<file path="config.mk">
export PLATFORM = ihp-sg13g2
export DESIGN_NAME = hyperbus_rst_seq
export DESIGN_NICKNAME = d
export VERILOG_FILES = /design/src/rtl/hyperbus_rst_seq.sv
export SDC_FILE = /design/constraint.sdc
export NUM_CORES = 1
export LEC_CHECK = 0
export BUFFER_PORTS_ARGS = -buffer_cell sg13g2_buf_2
export CORE_MARGIN = 20
export CORE_UTILIZATION = 40
export DETAILED_ROUTE_END_ITERATION = 7
export PLACE_DENSITY = 0.7
export RECOVER_POWER = 25
export SLEW_MARGIN = 20
export SYNTH_ARGS = -nofsm -noshare
export SYNTH_HDL_FRONTEND = slang
export SYNTH_SLANG_ARGS = --single-unit
</file>
<file path="constraint.sdc">
create_clock -name clk_i -period 2.81 [get_ports clk_i]
set_input_delay 0.1405 -clock clk_i [delete_from_list [all_inputs] [get_ports clk_i]]
set_output_delay 0.1405 -clock clk_i [all_outputs]
set_load 0.02 [all_outputs]
</file>
<file path="src/rtl/hyperbus_rst_seq.sv">
// Per-PHY HyperBus reset/power-up sequencer with a small register interface.
// Each PHY runs ASSERT -> WAIT -> READY on its own down-counter and can be re-triggered over CTRL.
module hyperbus_rst_seq #(
    parameter int unsigned NumPhys        = 2,
    parameter int unsigned RegAddrWidth   = 32,
    parameter int unsigned RegDataWidth   = 32,
    parameter int unsigned RstPulseCycles = 200,
    parameter int unsigned StartupCycles  = 60000
) (
    input  logic                    clk_i,
    input  logic                    rst_i,
    input  logic [RegAddrWidth-1:0] reg_addr_i,
    input  logic                    reg_write_i,
    input  logic [RegDataWidth-1:0] reg_wdata_i,
    input  logic [3:0]              reg_wstrb_i,
    input  logic                    reg_valid_i,
    output logic [RegDataWidth-1:0] reg_rdata_o,
    output logic                    reg_ready_o,
    output logic                    reg_error_o,
    output logic [NumPhys-1:0]      hyper_reset_no,
    output logic [NumPhys-1:0]      phy_ready_o
);

    localparam int unsigned RstLoadInit = (RstPulseCycles == 0) ? 0 : RstPulseCycles - 1;

    typedef enum logic [1:0] {
        ST_ASSERT = 2'd0,
        ST_WAIT   = 2'd1,
        ST_READY  = 2'd2
    } state_e;

    logic [31:0]        rst_cycles_q, rst_cycles_d;
    logic [31:0]        startup_cycles_q, startup_cycles_d;
    logic [31:0]        rst_load, startup_load;
    logic [31:0]        wdata;
    logic [31:0]        status;
    logic [31:0]        rdata;
    logic [1:0]         sel;
    logic               addr_err;
    logic               wr_en;
    logic               ctrl_wr;
    logic [NumPhys-1:0] trig;
    logic [NumPhys-1:0] rst_n_q;
    logic [NumPhys-1:0] ready_q;

    function automatic logic [31:0] merge_bytes(input logic [31:0] old_v,
                                                input logic [31:0] new_v,
                                                input logic [3:0]  strb);
        logic [31:0] r;
        r = old_v;
        for (int b = 0; b < 4; b++) begin
            if (strb[b]) r[8*b +: 8] = new_v[8*b +: 8];
        end
        return r;
    endfunction

    // Address decode: anything past STARTUP_CYCLES or not word aligned is rejected.
    assign wdata    = 32'(reg_wdata_i);
    assign sel      = reg_addr_i[3:2];
    assign addr_err = (reg_addr_i > RegAddrWidth'(32'hC)) || (reg_addr_i[1:0] != 2'b00);
    assign wr_en    = reg_valid_i && reg_write_i && !addr_err;
    assign ctrl_wr  = wr_en && (sel == 2'd0);

    assign rst_load     = (rst_cycles_q == 32'd0) ? 32'd0 : rst_cycles_q - 32'd1;
    assign startup_load = (startup_cycles_q == 32'd0) ? 32'd0 : startup_cycles_q - 32'd1;

    always_comb begin
        rst_cycles_d     = rst_cycles_q;
        startup_cycles_d = startup_cycles_q;
        if (wr_en && (sel == 2'd2)) rst_cycles_d = merge_bytes(rst_cycles_q, wdata, reg_wstrb_i);
        if (wr_en && (sel == 2'd3)) startup_cycles_d = merge_bytes(startup_cycles_q, wdata, reg_wstrb_i);
    end

    always_ff @(posedge clk_i or posedge rst_i) begin
        if (rst_i) begin
            rst_cycles_q     <= 32'(RstPulseCycles);
            startup_cycles_q <= 32'(StartupCycles);
        end else begin
            rst_cycles_q     <= rst_cycles_d;
            startup_cycles_q <= startup_cycles_d;
        end
    end

    always_comb begin
        status                 = '0;
        status[NumPhys-1:0]    = ready_q;
        status[16 +: NumPhys]  = ~rst_n_q;
    end

    always_comb begin
        rdata = '0;
        if (reg_valid_i && !reg_write_i && !addr_err) begin
            case (sel)
                2'd1:    rdata = status;
                2'd2:    rdata = rst_cycles_q;
                2'd3:    rdata = startup_cycles_q;
                default: rdata = '0;
            endcase
        end
    end

    assign reg_rdata_o    = RegDataWidth'(rdata);
    assign reg_ready_o    = reg_valid_i;
    assign reg_error_o    = reg_valid_i && addr_err;
    assign hyper_reset_no = rst_n_q;
    assign phy_ready_o    = ready_q;

    for (genvar g = 0; g < NumPhys; g++) begin : g_phy
        state_e      state_q, state_d;
        logic [31:0] cnt_q, cnt_d;

        assign trig[g] = ctrl_wr && wdata[g] && reg_wstrb_i[g/8];

        // Trigger wins over any counter-driven transition.
        always_comb begin
            state_d = state_q;
            cnt_d   = cnt_q;
            if (trig[g]) begin
                state_d = ST_ASSERT;
                cnt_d   = rst_load;
            end else begin
                case (state_q)
                    ST_ASSERT: begin
                        if (cnt_q == 32'd0) begin
                            state_d = ST_WAIT;
                            cnt_d   = startup_load;
                        end else begin
                            cnt_d = cnt_q - 32'd1;
                        end
                    end
                    ST_WAIT: begin
                        if (cnt_q == 32'd0) state_d = ST_READY;
                        else                cnt_d   = cnt_q - 32'd1;
                    end
                    ST_READY: ;
                    default: begin
                        state_d = ST_ASSERT;
                        cnt_d   = rst_load;
                    end
                endcase
            end
        end

        // Pad and ready flops follow the next state so they change on the same edge.
        always_ff @(posedge clk_i or posedge rst_i) begin
            if (rst_i) begin
                state_q    <= ST_ASSERT;
                cnt_q      <= 32'(RstLoadInit);
                rst_n_q[g] <= 1'b0;
                ready_q[g] <= 1'b0;
            end else begin
                state_q    <= state_d;
                cnt_q      <= cnt_d;
                rst_n_q[g] <= (state_d != ST_ASSERT);
                ready_q[g] <= (state_d == ST_READY);
            end
        end
    end

endmodule

</file>
<file path="ihp-sg13g2_excerpts/config.mk">
# Some lines of ihp-sg13g2/config.mk
# The design's config.mk overrides what is set with ?=.
export DONT_USE_CELLS += \
sg13g2_lgcp_1 \
sg13g2_sighold \
sg13g2_slgcp_1 \
sg13g2_dfrbp_2
export IO_PLACER_V ?= Metal2
export IO_PLACER_H ?= Metal3
export MIN_ROUTING_LAYER    ?= Metal2
export MAX_ROUTING_LAYER    ?= Metal5
</file>
<file path="ihp-sg13g2_excerpts/tech.lef">
# Some lines of ihp-sg13g2/lef/sg13g2_tech.lef
LAYER Metal1
  TYPE ROUTING ;
  DIRECTION HORIZONTAL ;
  PITCH 0.42 ;
  WIDTH 0.16 ;
END Metal1
LAYER Metal2
  TYPE ROUTING ;
  DIRECTION VERTICAL ;
  PITCH 0.48 ;
  WIDTH 0.20 ;
END Metal2
LAYER Metal3
  TYPE ROUTING ;
  DIRECTION HORIZONTAL ;
  PITCH 0.42 ;
  WIDTH 0.20 ;
END Metal3
LAYER Metal4
  TYPE ROUTING ;
  DIRECTION VERTICAL ;
  PITCH 0.48 ;
  WIDTH 0.20 ;
END Metal4
LAYER Metal5
  TYPE ROUTING ;
  DIRECTION HORIZONTAL ;
  PITCH 0.42 ;
  WIDTH 0.20 ;
END Metal5
# Some lines of ihp-sg13g2/lef/sg13g2_stdcell.lef
SITE CoreSite
  CLASS CORE ;
  SIZE 0.48 BY 3.78 ;
END CoreSite
</file>
<file path="ihp-sg13g2_excerpts/setRC.tcl">
# Some lines of ihp-sg13g2/setRC.tcl
# Resistance in kohm and capacitance in pF, per um of wire. Final timing uses extracted values instead.
set_layer_rc -layer Metal2 -resistance 2.53519E-03 -capacitance 1.69121E-04
set_layer_rc -layer Metal3 -resistance 1.54329E-03 -capacitance 1.82832E-04
set_layer_rc -layer Metal4 -resistance 6.31424E-04 -capacitance 1.66454E-04
set_layer_rc -layer Metal5 -resistance 6.84051E-04 -capacitance 8.57431E-05
set_wire_rc -signal -resistance 2.07259E-03 -capacitance 1.73072E-04
set_wire_rc -clock -resistance 2.48603E-03 -capacitance 1.44812E-04
</file>
<file path="ihp-sg13g2_excerpts/cells.lib">
/* An excerpt, not the whole library; the values are those that the flow read. Cells: for some kinds
   of gate, the type with the most instances after synthesis of the first run. Some cells of the
   worst setup path after layout of the first run are included. Some of that path's arcs have their
   delay table, in full. Of an arc's conditions, only those that set its delay on the path are kept.
   Further tables are examples, with their first few index points only. Other cells, attributes and
   tables are omitted. */
/* ihp-sg13g2/lib/sg13g2_stdcell_typ_1p20V_25C.lib */
library (sg13g2_stdcell_typ_1p20V_25C) {
  delay_model : table_lookup;
  capacitive_load_unit (1,pf);
  leakage_power_unit : "1pW";
  time_unit : "1ns";
  voltage_unit : "1V";
  input_threshold_pct_fall : 50;
  input_threshold_pct_rise : 50;
  nom_temperature : 25;
  nom_voltage : 1.2;
  output_threshold_pct_fall : 50;
  output_threshold_pct_rise : 50;
  slew_lower_threshold_pct_fall : 20;
  slew_lower_threshold_pct_rise : 20;
  slew_upper_threshold_pct_fall : 80;
  slew_upper_threshold_pct_rise : 80;
  operating_conditions (sg13g2_stdcell_typ_1p20V_25C) {
    process : 1;
    temperature : 25;
    voltage : 1.2;
  }
  power_lut_template (POWER_7x7ds1) {
    variable_1 : input_transition_time;
    variable_2 : total_output_net_capacitance;
  }
  lu_table_template (TIMING_DELAY_7x7ds1) {
    variable_1 : input_net_transition;
    variable_2 : total_output_net_capacitance;
  }
  power_lut_template (passive_POWER_7x1ds1) {
    variable_1 : input_transition_time;
  }
  cell (sg13g2_a21oi_1) {
    area : 9.072;
    cell_leakage_power : 114.477;
    pin (Y) {
      direction : "output";
      function : "!((A1*A2)+B1)";
    }
    pin (A1) {
      direction : "input";
      capacitance : 0.00301392;
    }
    pin (A2) {
      direction : "input";
      capacitance : 0.00304949;
    }
    pin (B1) {
      direction : "input";
      capacitance : 0.00287829;
    }
  }
  cell (sg13g2_dfrbpq_1) {
    area : 48.9888;
    cell_leakage_power : 510.516;
    pin (Q) {
      direction : "output";
      function : "IQ";
    }
    pin (CLK) {
      direction : "input";
      capacitance : 0.00276968;
      internal_power () {
        rise_power (passive_POWER_7x1ds1) {
          index_1 ("0.0186, 0.0966, 0.174");
          values ( \
            "0.0110468, 0.0106605, 0.0106869" \
          );
        }
      }
    }
    pin (D) {
      direction : "input";
      capacitance : 0.00141962;
    }
    pin (RESET_B) {
      direction : "input";
      capacitance : 0.00508666;
    }
    ff (IQ,IQN) {
      clear : "RESET_B'";
      clocked_on : "CLK";
      next_state : "D";
    }
  }
  cell (sg13g2_inv_4) {
    area : 10.8864;
    pin (Y) {
      direction : "output";
      function : "!(A)";
      timing () {
        related_pin : "A";
        timing_sense : negative_unate;
        timing_type : combinational;
        cell_rise (TIMING_DELAY_7x7ds1) {
          index_1 ("0.0186, 0.0966, 0.174, 0.3294, 0.6408, 1.263, 2.5074");
          index_2 ("0.001, 0.0936, 0.156, 0.2592, 0.432, 0.72, 1.2");
          values ( \
            "0.01671, 0.0844096, 0.127816, 0.19952, 0.319393, 0.519524, 0.852236", \
            "0.031066, 0.126824, 0.17191, 0.243966, 0.363921, 0.563875, 0.897199", \
            "0.0379709, 0.16034, 0.210845, 0.285806, 0.406411, 0.6062, 0.939507", \
            "0.0459545, 0.212193, 0.275806, 0.363018, 0.491678, 0.694287, 1.02737", \
            "0.0547583, 0.287164, 0.373185, 0.487323, 0.642389, 0.864387, 1.20605", \
            "0.0626853, 0.384039, 0.507319, 0.662527, 0.868879, 1.14411, 1.53181", \
            "0.0663318, 0.503964, 0.678712, 0.903827, 1.19042, 1.56368, 2.05668" \
          );
        }
      }
    }
    pin (A) {
      direction : "input";
      capacitance : 0.0112211;
    }
  }
  cell (sg13g2_nor2_1) {
    area : 7.2576;
    cell_leakage_power : 82.9235;
    pin (Y) {
      direction : "output";
      function : "!(A+B)";
    }
    pin (A) {
      direction : "input";
      capacitance : 0.00304068;
    }
    pin (B) {
      direction : "input";
      capacitance : 0.00291906;
    }
  }
  cell (sg13g2_o21ai_1) {
    area : 9.072;
    cell_leakage_power : 126.64;
    pin (Y) {
      direction : "output";
      function : "!((A1+A2)*B1)";
      timing () {
        related_pin : "B1";
        timing_sense : negative_unate;
        timing_type : combinational;
        when : "(!A1 * A2)";
        cell_fall (TIMING_DELAY_7x7ds1) {
          index_1 ("0.0186, 0.0966, 0.174, 0.3294, 0.6408, 1.263, 2.5074");
          index_2 ("0.001, 0.0234, 0.039, 0.0648, 0.108, 0.18, 0.3");
          values ( \
            "0.0305325, 0.125421, 0.189685, 0.295857, 0.473533, 0.769475, 1.2627", \
            "0.0513187, 0.164905, 0.230136, 0.336448, 0.514298, 0.81075, 1.30396", \
            "0.0623565, 0.198658, 0.268314, 0.376429, 0.554242, 0.850408, 1.34397", \
            "0.0764785, 0.250706, 0.332275, 0.450627, 0.633447, 0.929889, 1.42266", \
            "0.0946925, 0.325776, 0.429484, 0.57201, 0.778373, 1.08925, 1.58432", \
            "0.116567, 0.429012, 0.565673, 0.750947, 1.00547, 1.36629, 1.89842", \
            "0.139551, 0.558188, 0.747135, 0.995308, 1.33004, 1.78661, 2.42144" \
          );
        }
      }
      internal_power () {
        related_pin : "B1";
        rise_power (POWER_7x7ds1) {
          index_1 ("0.0186, 0.0966, 0.174");
          index_2 ("0.001, 0.0234, 0.039");
          values ( \
            "0.00172614, 0.00224959, 0.00224182", \
            "0.00156982, 0.00200902, 0.00204874", \
            "0.00172095, 0.00186158, 0.00200056" \
          );
        }
      }
    }
    pin (A1) {
      direction : "input";
      capacitance : 0.00337155;
    }
    pin (A2) {
      direction : "input";
      capacitance : 0.0033406;
    }
    pin (B1) {
      direction : "input";
      capacitance : 0.00320963;
    }
  }
  cell (sg13g2_or4_1) {
    area : 14.5152;
    pin (X) {
      direction : "output";
      function : "(A+B+C+D)";
      timing () {
        related_pin : "B";
        timing_sense : positive_unate;
        timing_type : combinational;
        cell_fall (TIMING_DELAY_7x7ds1) {
          index_1 ("0.0186, 0.0966, 0.174, 0.3294, 0.6408, 1.263, 2.5074");
          index_2 ("0.001, 0.0234, 0.039, 0.0648, 0.108, 0.18, 0.3");
          values ( \
            "0.181325, 0.268258, 0.309495, 0.371542, 0.469797, 0.630878, 0.897487", \
            "0.207851, 0.294941, 0.336359, 0.39829, 0.496781, 0.65741, 0.924235", \
            "0.227657, 0.315357, 0.35701, 0.419156, 0.517663, 0.678368, 0.945088", \
            "0.258387, 0.349032, 0.391333, 0.45422, 0.553224, 0.714335, 0.981001", \
            "0.302247, 0.398725, 0.442148, 0.507058, 0.606433, 0.768389, 1.03559", \
            "0.357029, 0.466293, 0.512459, 0.57855, 0.680087, 0.842298, 1.10993", \
            "0.432133, 0.563084, 0.615348, 0.686853, 0.790873, 0.955316, 1.22272" \
          );
        }
      }
    }
    pin (A) {
      direction : "input";
      capacitance : 0.00258785;
    }
    pin (B) {
      direction : "input";
      capacitance : 0.00249715;
    }
    pin (C) {
      direction : "input";
      capacitance : 0.00246439;
    }
    pin (D) {
      direction : "input";
      capacitance : 0.00238229;
    }
  }
}
</file>
Cells and area after synthesis of the first run, for the excerpt's cell types --
Cells by type:
- dfrbpq_1 | count 134, total area 6564.5 µm²
- o21ai_1 | count 117, total area 1061.4 µm²
- nor2_1 | count 112, total area 812.9 µm²
- a21oi_1 | count 83, total area 753.0 µm²
- or4_1 | count 21, total area 304.8 µm²
- inv_4 | count 1, total area 10.9 µm²
- types not in the excerpt (31) | count 788, total area 8502.6 µm²
- all cells | count 1256, total area 18010.0 µm²

Worst setup path after layout of the first run, arc by arc --
Loads are pin plus wire capacitance. Wire resistance can move a delay away from a plain table lookup.
Launch: kind register -> register, clock arrival at the launching flip-flop 0.3708 ns
Arc by arc:
- dfrbpq_1 | pins CLK to Q, edge in and out rise to fall, input wire delay 0.0000 ns, input slew 0.0266 ns, load capacitance 0.0256 pF, cell delay 0.2176 ns, output arrival 0.5883 ns
- nor4_2 | pins B to Y, edge in and out fall to rise, input wire delay 0.0004 ns, input slew 0.0842 ns, load capacitance 0.0189 pF, cell delay 0.2356 ns, output arrival 0.8244 ns
- nand4_1 | pins B to Y, edge in and out rise to fall, input wire delay 0.0004 ns, input slew 0.2128 ns, load capacitance 0.0242 pF, cell delay 0.3318 ns, output arrival 1.1566 ns
- or4_1 | pins B to X, edge in and out fall to fall, input wire delay 0.0003 ns, input slew 0.2976 ns, load capacitance 0.0074 pF, cell delay 0.2778 ns, output arrival 1.4346 ns
- nor3_2 | pins C to Y, edge in and out fall to rise, input wire delay 0.0001 ns, input slew 0.0570 ns, load capacitance 0.0111 pF, cell delay 0.1041 ns, output arrival 1.5388 ns
- o21ai_1 | pins A2 to Y, edge in and out rise to fall, input wire delay 0.0001 ns, input slew 0.1064 ns, load capacitance 0.0498 pF, cell delay 0.2816 ns, output arrival 1.8205 ns
- inv_4 | pins A to Y, edge in and out fall to rise, input wire delay 0.0009 ns, input slew 0.2978 ns, load capacitance 0.0282 pF, cell delay 0.0903 ns, output arrival 1.9117 ns
- buf_1 | pins A to X, edge in and out rise to rise, input wire delay 0.0001 ns, input slew 0.0767 ns, load capacitance 0.0345 pF, cell delay 0.1713 ns, output arrival 2.0832 ns
- buf_1 | pins A to X, edge in and out rise to rise, input wire delay 0.0006 ns, input slew 0.1460 ns, load capacitance 0.0343 pF, cell delay 0.1933 ns, output arrival 2.2770 ns
- nor2_1 | pins B to Y, edge in and out rise to fall, input wire delay 0.0004 ns, input slew 0.1458 ns, load capacitance 0.0038 pF, cell delay 0.0618 ns, output arrival 2.3391 ns
- a221oi_1 | pins B2 to Y, edge in and out fall to rise, input wire delay 0.0000 ns, input slew 0.0415 ns, load capacitance 0.0044 pF, cell delay 0.1466 ns, output arrival 2.4857 ns
- o21ai_1 | pins B1 to Y, edge in and out rise to fall, input wire delay 0.0000 ns, input slew 0.1236 ns, load capacitance 0.0044 pF, cell delay 0.0734 ns, output arrival 2.5592 ns
End of the path: data arrival time 2.5592 ns, data required time 3.0530 ns, path slack 0.4938 ns

==> results of run 1 <==
how the worst min path moves through the flow:
| stage | startpoint | endpoint | slack [ps] |
|---|---|---|---|
| after global placement | g_phy[0].cnt_q[6] | g_phy[0].cnt_q[6] | 280 |
| after global routing | reg_wstrb_i[1] | startup_cycles_q[14] | 50 |
| final | reg_wstrb_i[1] | startup_cycles_q[14] | 50 |
| after CTS | reg_wstrb_i[1] | startup_cycles_q[14] | 20 |
| after floorplan | reg_wdata_i[6] | startup_cycles_q[6] | 220 |
| after detailed placement | g_phy[0].cnt_q[16] | g_phy[0].cnt_q[16] | 290 |
power groups by stage:
stage / registers [mW] / logic [mW] / clock network (mW)
floorplan: 2.58 / 0.0342 / 0
global placement: 2.57 / 0.0910 / 0
detailed placement: 2.57 / 0.0933 / 0
CTS: 2.55 / 0.122 / 2.42
global route: 2.55 / 0.132 / 2.52
finish: 2.55 / 0.123 / 2.42
final cells by class:
type | count | area share
clock buffers | 49 | 0.0734
clock inverters | 6 | 0.00159
inverters | 38 | 0.0104
multi-input cells | 944 | 0.481
flip-flops and latches | 134 | 0.320
repair buffers | 251 | 0.114
cells in the mapped netlist (2+ instances only):
master and n:
nor3_1 45, nand4_1 33, nor2_2 3, buf_1 77, buf_4 18, nor4_2 14, buf_2 36, inv_1 36
nand3_1 65, nor3_2 6, nand2_2 2, and2_1 46, buf_8 8, a21o_1 15, or4_1 21, nand3b_1 7
and4_1 4, nand2_1 76, or3_1 17, xnor2_1 18, nor4_1 55, nand2b_1 24, dfrbpq_1 134, a21oi_1 83
nor2_1 112, or2_1 21, o21ai_1 117, nor2b_1 20, a221oi_1 7, and3_1 5, xor2_1 16, a22oi_1 40
mux2_1 71
metal layers:
layer | share of wire | up-vias
Metal1 | - | 4874
Metal5 | 0.00011 | -
Metal3 | 0.48 | 381
Metal2 | 0.47 | 4599
Metal4 | 0.049 | 2
flip-flops by register name (all words and copies together), names as in the netlist:
signal,count
g_phy.state_q,4
rst_cycles_q,32
g_phy.cnt_q,64
hyper_reset_no,2
startup_cycles_q,32
logic make-up after synthesis:
| group | after synthesis | synth area share |
|---|---|---|
| AND/OR/NAND/NOR | 577 | 0.307 |
| AO/OA/AOI/OAI | 262 | 0.141 |
| buffers and inverters | 178 | 0.0886 |
| flip-flops | 134 | 0.364 |
| multiplexers | 71 | 0.0715 |
| XOR/XNOR | 34 | 0.0274 |
through the flow:
step | std cells | util | hold WS (ps) | cell area, µm² | worst slack (ps)
finish | 1422 | 0.466 | 51.7 | 20500 | 494
global route | 1422 | 0.466 | 46.7 | 20500 | 394
CTS | 1422 | 0.466 | 18.4 | 20500 | 581
detailed placement | 1334 | 0.419 | 288 | 18400 | 556
global placement | 1334 | 0.419 | 284 | 18400 | 602
floorplan | 1256 | - | 222 | 18000 | 173
worst register-to-register path: stages, from the launching register on:
cell      delay, ps
dfrbpq_1        220
nor4_2          240
nand4_1         330
or4_1           280
nor3_2          100
o21ai_1         280
inv_4            90
buf_1           170
buf_1           190
nor2_1           60
a221oi_1        150
o21ai_1          70
==> impl_metrics.py, run 1 <==
metrics = {
    "run_status": {
        "status": "finished, violations left",
        "violations": "max-fanout violations",
    },
    "setup_path": {
        "cp-endpoint": "g_phy[1].cnt_q[4]",
        "worstSetupPathType": "flop to flop",
        "arrival_ps": 2560,
        "path_depth": 11,
        "crit_path_end_kind": "flop",
        "critPathRequiredTime_ps": 3050,
        "path_max_fanout": 8,
        "rrSetupSlack_ps": 490,
        "r2r-end": "g_phy[1].cnt_q[4]",
        "rr_worst_depth": 11,
        "r2r_start": "g_phy[1].cnt_q[9]",
        "slowest_delay_ps": 330,
        "critPathLaunchType": "flop",
        "cp_slowest_cell": "nand4_1",
        "worstPathCellList": "nor4_2, nand4_1, or4_1, nor3_2, o21ai_1, inv_4, buf_1, buf_1, nor2_1, a221oi_1, o21ai_1",
        "startpoint": "g_phy[1].cnt_q[9]",
        "path_buf_inv": 3,
        "path_delay_family": "simple AND/OR/NAND/NOR gates",
    },
    "route": {
        "drc_errors": 0,
        "drt_pre_antenna_iters": 5,
        "wl_um": 45000,
        "wl_metal4_um": 2230,
        "viasPerCell": 6.93,
        "wirelength_metal2_um": 21000,
        "drtIter0Drc": 666,
        "vias": 9856,
        "routedWlPerCell_um": 31.7,
        "ant_nets": 0,
        "dr_wl_metal3_um": 21800,
    },
    "pwr": {
        "p_clk_frac": 0.475,
        "internal_power_mw": 4.30,
        "p_leak_nw": 1600,
        "power_density_nw_per_um2": 249,
        "p_sw_frac": 0.155,
        "p_comb_frac": 0.024,
        "fin_total_pwr_mw": 5.09,
        "p_seq_frac": 0.501,
        "peakVddDrop_mv": 5.99,
        "p_switching_uw": 789,
    },
    "hold_path": {
        "hold_depth": 3,
        "hold_path_class": "input pin to flop",
    },
    "yosys": {
        "yosysSeqAreaShare": 0.364,
        "synth_cell_types": 37,
        "ys_warn_count": 1,
        "synth_area_leaders": "dfrbpq_1, mux2_1, o21ai_1",
        "ys.flop_type": "dfrbpq_1",
        "synth_seq_cells": 134,
        "synth_cells": 1256,
        "syn-num-nets": 1328,
        "postSynthAreaPerCell_um2": 14.3,
        "yosysTopAreaCell": "dfrbpq_1",
        "synth_top_area_frac": 0.364,
        "synth_area_um2": 18000,
    },
    "sta": {
        "setup_viol": 0,
        "final_hold_viol_count": 0,
        "drv_fanout": 1,
        "timing.fmax_ghz": 0.432,
        "slew_headroom": 0.793,
        "rsz0062_at_grt": "false",
        "skew_ps": 6.86,
        "finalCriticalPeriod_ps": 2320,
        "finalCritPeriodShare": 0.824,
        "tightest_slew_ps": 518,
        "drv_slew": 0,
        "finalSetupTns_ps": 0,
    },
    "layout": {
        "final-seq-area_um2": 6560,
        "fillers": 2592,
        "final_common_cell": "dfrbpq_1",
        "nNetsFinal": 1490,
        "insertedDiodeCount": 0,
        "multi_input_area_um2": 9850,
        "mostFrequentLayoutCells": "dfrbpq_1, o21ai_1, nor2_1",
        "area.growth.synth_to_final_pct": 13.8,
        "layout-drive-gt1-share": 0.132,
    },
    "clock_network": {
        "cts_resized": 0,
        "postCtsSetupRepairBufs": 0,
        "htreeDepth": 5,
        "clock_latency_ps": 370,
        "clk_pin_slew_ps": 30,
        "cts_buffers": 49,
        "cts_buffer_depth": 3,
        "cts.sinks": 134,
        "clock-root-buffer": "buf_8",
        "cts_tree": "built",
        "hold_buffers": 33,
    },
    "grt": {
        "gr-total-overflow": 0,
        "grt_pass1_vias": 9896,
        "globalRoute.busiestLayer": "Metal2",
        "grt_util_metal2": 0.212,
        "antenna_found_initial": 0,
        "grtUsagemetal3": 0.157,
        "grt_usage": 0.0915,
        "grt_max_degree": 17,
        "grt_pass1_wl_um": 68600,
        "metal4_usage": 0.00339,
    },
    "placement": {
        "routabilityCongestion": 0.599,
        "port_buffers": 109,
        "dpl.hpwl_um": 35600,
    },
    "floorplan": {
        "dieArea_um2": 63600,
        "taps": 0,
        "fp.dieW_um": 252,
        "start_util": 0.409,
        "pin_count": 110,
        "die_h_um": 252,
        "rows": 55,
        "core_um2": 44000,
    },
    "run": {
        "drv_cap": 0,
    },
}
(Power assumes the default switching activity.)
==> run 2, diff against run 1 <==
Clock period 2.81 ns to 2.1 ns, I/O delays scaled along.
==> run 2 against run 1 <==
The run still ends with max-fanout violations unresolved. Worst hold slack improved by 35 ps. Combinational power increased by 35%. Register-to-register slack got worse by 360 ps. Routed wire length increased by 3.3%. Clock power increased by 34%. Utilization increased by 0.92 points. First-iteration DRC count increased by 14%. Fmax increased by 18%. Critical path type unchanged. Largest cell class unchanged.
==> impl_metrics.py, run 2 (synthesis gave the netlist of run 1 again) <==
metrics = {
    "layout": {
        "top_register": "g_phy.cnt_q",
        "area.growth.synth_to_final_pct": 16.0,
        "layout-drive-gt1-share": 0.136,
        "largest_reg_flops": 64,
        "insertedDiodeCount": 0,
        "final_common_cell": "buf_1",
        "nNetsFinal": 1535,
        "top_regs": "g_phy.cnt_q: 64 flops, rst_cycles_q: 32 flops, startup_cycles_q: 32 flops",
        "mostFrequentLayoutCells": "buf_1, dfrbpq_1, o21ai_1, buf_2, nor2_1",
    },
    "route": {
        "drt_pre_antenna_iters": 5,
        "routedWlPerCell_um": 31.7,
        "viasPerCell": 7.01,
        "drc_errors": 0,
        "wirelength_metal2_um": 21000,
        "dr_wl_metal3_um": 22800,
        "wl_um": 46500,
        "ant_nets": 0,
        "drtIter0Drc": 759,
        "wl_metal4_um": 2690,
        "vias": 10300,
    },
    "sta": {
        "tightest_slew_ps": 405,
        "finalHoldWorstSlack_ps": 86.4,
        "finalSetupTns_ps": 0,
        "finalCritPeriodShare": 0.937,
        "rsz0062_at_grt": "false",
        "drv_slew": 0,
        "finalCriticalPeriod_ps": 1970,
        "final_hold_viol_count": 0,
        "skew_ps": 7.47,
        "setup_viol": 0,
        "drv_fanout": 1,
        "slew_headroom": 0.839,
        "timing.fmax_ghz": 0.508,
    },
    "pwr": {
        "p_switching_mw": 1.07,
        "fin_total_pwr_mw": 6.83,
        "p_sw_frac": 0.156,
        "p_comb_frac": 0.024,
        "p_leak_nw": 1570,
        "p_seq_frac": 0.500,
        "power_density_nw_per_um2": 327,
        "internal_power_mw": 5.76,
        "p_clk_frac": 0.476,
        "peakVddDrop_mv": 10.4,
    },
    "setup_path": {
        "path_buf_inv": 1,
        "rrSetupSlack_ps": 130,
        "crit_path_end_kind": "flop",
        "startpoint": "startup_cycles_q[0]",
        "r2r_start": "startup_cycles_q[0]",
        "arrival_ps": 2210,
        "critPathRequiredTime_ps": 2340,
        "critPathMostFrequentCell": "o21ai_1",
        "path_max_fanout": 8,
        "critPathLaunchType": "flop",
        "cp_slowest_cell": "or4_1",
        "path_delay_family": "simple AND/OR/NAND/NOR gates",
        "worstSetupPathType": "flop to flop",
        "slowest_delay_ps": 370,
        "worstPathCellList": "or4_1, nor4_2, buf_1, nand4_1, xnor2_1, nor2_1, o21ai_1, o21ai_1",
    },
    "grt": {
        "grt_max_degree": 17,
        "globalRoute.busiestLayer": "Metal2",
        "grt_pass1_vias": 10200,
        "metal4_usage": 0.00332,
        "grt_usage": 0.0944,
        "grtUsagemetal3": 0.165,
        "grt_util_metal2": 0.214,
        "grt_pass1_wl_um": 70200,
        "antenna_found_initial": 0,
        "gr-total-overflow": 0,
    },
    "run_status": {
        "violations": "max-fanout violations",
        "status": "finished, violations left",
    },
    "floorplan": {
        "core_um2": 44000,
        "pin_count": 110,
        "rows": 55,
        "dieArea_um2": 63600,
        "fp.dieW_um": 252,
        "start_util": 0.409,
        "taps": 0,
        "die_h_um": 252,
    },
    "clock_network": {
        "cts_tree": "built",
        "clock_latency_ps": 370,
        "clk_pin_slew_ps": 30,
        "clock-root-buffer": "buf_8",
        "cts.sinks": 134,
        "cts_resized": 0,
        "htreeDepth": 5,
        "cts_buffer_depth": 3,
        "cts_buffers": 49,
    },
    "placement": {
        "routabilityCongestion": 0.592,
        "dpl.hpwl_um": 36500,
        "port_buffers": 109,
    },
    "run": {
        "drv_cap": 0,
    },
    "hold_path": {
        "worstHoldStart": "reg_wstrb_i[1]",
        "hold_path_class": "input pin to flop",
    },
}
## run 2: cell count changes in the layout (fill, tap and decap cells not counted)
cell | previous run | this run
buf_8 | 33 | 36
dlygate4sd3_1 | 33 | 34
buf_2 | 110 | 117
buf_4 | 1 | 2
buf_1 | 107 | 140
## run 2: power groups by stage
| stage | Sequential (mW) | Combinational [mW] | Clock [mW] |
|---|---|---|---|
| 6_report | 3.41 | 0.166 | 3.25 |
| 2_1_floorplan | 3.44 | 0.0458 | 0 |
| 5_1_grt | 3.41 | 0.178 | 3.40 |
| 3_5_place_dp | 3.44 | 0.126 | 0 |
| 3_3_place_gp | 3.44 | 0.124 | 0 |
| 4_1_cts | 3.41 | 0.165 | 3.26 |
## run 2: worst paths after layout
path	end	cells after the start
worst max register to register	g_phy[1].cnt_q[14]	8
worst max-delay path	g_phy[1].cnt_q[14]	8
max in group asynchronous	g_phy[1].cnt_q[26]	5
worst min register to register	g_phy[0].cnt_q[16]	2
min in group asynchronous	startup_cycles_q[0]	3
worst min-delay path	startup_cycles_q[9]	3
## run 2: timing repair
| action | 4_1_cts | 5_1_grt |
|---|---|---|
| setup endpoints to repair | 0 | 4 |
| endpoints found under the hold margin | 64 | 0 |
| setup buffers | 0 | 2 |
| hold buffers | 34 | 0 |
## run 2: worst register-to-register path: stages, from the launching register on
cell and delay [ps]:
dfrbpq_1 250, or4_1 370, nor4_2 310, buf_1 200, nand4_1 160, xnor2_1 130
nor2_1 190, o21ai_1 110, o21ai_1 110
## run 2: through the flow
stage	instances	utilization	setup WS [ps]	cell area, µm²
2_1_floorplan	1256	-	548	18000
3_3_place_gp	1376	0.427	153	18800
3_5_place_dp	1376	0.427	146	18800
4_1_cts	1465	0.475	88.8	20900
5_1_grt	1467	0.475	19.1	20900
6_report	1467	0.475	131	20900
## run 2: final cells by class
type                    count  area (µm²)
clock inverters             6        32.7
flip-flops and latches    134        6560
repair buffers            296        2730
fillers                  2600       23100
clock buffers              49        1500
multi-input cells         944        9850
inverters                  38         214
## run 2: per-layer routing
metal   vias to the layer above  part of all wire
Metal5                        -            0.0010
Metal1                     4972                 -
Metal4                        6             0.058
Metal3                      466              0.49
Metal2                     4845              0.45
==> run 3, diff against run 2 <==
Settings changed: PLACE_DENSITY 0.7 to 0.68.
Clock period 2.1 ns to 2 ns, I/O delays scaled along.
==> run 3 against run 2 <==
The run still ends with max-fanout violations unresolved. Clock power increased by 5%. Cell area grew 0.94%. Fmax is 2.7% higher. Worst hold slack improved by 68 ps. Largest cell class unchanged. Non-clock buffer count increased by 15. Global-route usage rose by 0.11 points. Setup slack worse by 48 ps. Sequential cell count did not move. Power grew 5.0%. Highest routed layer unchanged. Final cell count rose by 1.0%. Routed wire length up 0.22%.
==> impl_metrics.py, run 3 (synthesis gave the netlist of run 1 again) <==
metrics = {
    "grt": {
        "gr-total-overflow": 0,
        "grt_max_degree": 17,
        "grt_usage": 0.0955,
        "grt_pass1_vias": 10100,
        "antenna_found_initial": 0,
        "grt_pass1_wl_um": 70600,
    },
    "route": {
        "viasPerCell": 6.90,
        "wl_um": 46600,
        "drtIter0Drc": 617,
        "vias": 10200,
        "routedWlPerCell_um": 31.4,
        "drc_errors": 0,
        "ant_nets": 0,
        "drt_pre_antenna_iters": 5,
    },
    "sta": {
        "finalSetupTns_ps": 0,
        "setup_viol": 0,
        "drv_slew": 0,
        "finalCritPeriodShare": 0.959,
        "final_hold_viol_count": 0,
        "tightest_slew_ps": 359,
        "finalCriticalPeriod_ps": 1920,
        "drv_fanout": 1,
        "timing.fmax_ghz": 0.522,
        "skew_ps": 11.9,
        "slew_headroom": 0.857,
        "rsz0062_at_grt": "false",
    },
    "clock_network": {
        "htreeDepth": 5,
        "clk_pin_slew_ps": 20,
        "cts.sinks": 134,
        "clock-root-buffer": "buf_8",
        "cts_tree": "built",
        "clock_latency_ps": 380,
        "cts_buffer_depth": 3,
        "cts_buffers": 49,
    },
    "setup_path": {
        "rrSetupSlack_ps": 80,
        "critPathLaunchType": "flop",
        "path_max_fanout": 7,
        "arrival_ps": 2170,
        "critPathRequiredTime_ps": 2250,
        "worstSetupPathType": "flop to flop",
        "crit_path_end_kind": "flop",
    },
    "layout": {
        "fillers": 2590,
        "nNetsFinal": 1550,
        "top_regs": "g_phy.cnt_q: 64 flops, rst_cycles_q: 32 flops, startup_cycles_q: 32 flops",
        "top_register": "g_phy.cnt_q",
        "insertedDiodeCount": 0,
        "area.growth.synth_to_final_pct": 17.1,
        "stdcell_area_um2": 21100,
        "mostFrequentLayoutCells": "buf_1, dfrbpq_1, buf_2",
        "layout-drive-gt1-share": 0.143,
        "final_common_cell": "buf_1",
        "largest_reg_flops": 64,
    },
    "pwr": {
        "power_density_nw_per_um2": 340,
        "peakVddDrop_mv": 6.99,
        "p_leak_nw": 1560,
    },
    "floorplan": {
        "start_util": 0.409,
        "rows": 55,
        "dieArea_um2": 63600,
        "core_um2": 44000,
        "fp.dieW_um": 252,
        "taps": 0,
        "die_h_um": 252,
        "pin_count": 110,
    },
    "run_status": {
        "status": "finished, violations left",
        "violations": "max-fanout violations",
    },
    "placement": {
        "routabilityCongestion": 0.593,
        "port_buffers": 109,
        "place_area_um2": 18900,
        "dpl.hpwl_um": 36700,
    },
    "run": {
        "drv_cap": 0,
    },
    "hold_path": {
        "hold_path_class": "input pin to async pin",
    },
}
run 3: through the flow:
stage / utilization / cells / setup WS [ps] / power [mW] / hold WS (ps)
global route: 0.479 / 1482 / 9.86 / 7.33 / 136
detailed placement: 0.430 / 1387 / 75.4 / 3.74 / 251
global placement: 0.430 / 1387 / 125 / 3.74 / 251
floorplan: - / 1256 / 448 / 3.67 / 181
CTS: 0.479 / 1480 / 91.7 / 7.17 / 20.7
finish: 0.479 / 1482 / 83.0 / 7.17 / 154
run 3: final cells by class:
class                      instances  area [µm²]  share of cell area
sequential                       134        6560               0.311
multi-input combinational        944        9860               0.467
inverter                          38         214              0.0101
clock inverter                     6        32.7             0.00155
clock buffer                      49        1500              0.0713
timing repair buffer             311        2920               0.139
run 3: power breakdown:
part | internal, mW | switching [mW]
Combinational | 0.0870 | 0.0849
Sequential | 3.58 | 0.000000217
Clock | 2.38 | 1.03
run 3: worst max-delay path, stage by stage (launching register included):
cell	delay (ps)
dfrbpq_1	240
and3_1	190
nand4_1	280
or4_1	360
or3_1	290
buf_1	170
or2_1	130
a22oi_1	80
o21ai_1	60
run 3: path summary, 6_finish.rpt:
kind,cells after the start,startpoint,end
setup / recovery,8,g_phy[1].cnt_q[0],g_phy[1].cnt_q[20]
hold / removal,2,rst_i,g_phy[1].cnt_q[2]
setup reg to reg,8,g_phy[1].cnt_q[0],g_phy[1].cnt_q[20]
hold reg to reg,2,g_phy[0].cnt_q[16],g_phy[0].cnt_q[16]
max in group asynchronous,5,rst_i,startup_cycles_q[23]
min in group clk_i,4,reg_wstrb_i[1],startup_cycles_q[9]
run 3: routing by layer:
layer / global-route usage / wire, µm / vias up
Metal4: 0.00217 / 2540 / 16
Metal5: 0.000483 / 165 / -
Metal3: 0.167 / 22900 / 473
Metal1: - / - / 4995
Metal2: 0.217 / 21000 / 4745
run 3: what timing repair did:
item                       4_1_cts  5_1_grt
hold endpoints to repair        64        0
setup buffers                    0        2
hold buffers                    38        0
resized for setup                0        2
setup endpoints to repair        0        9
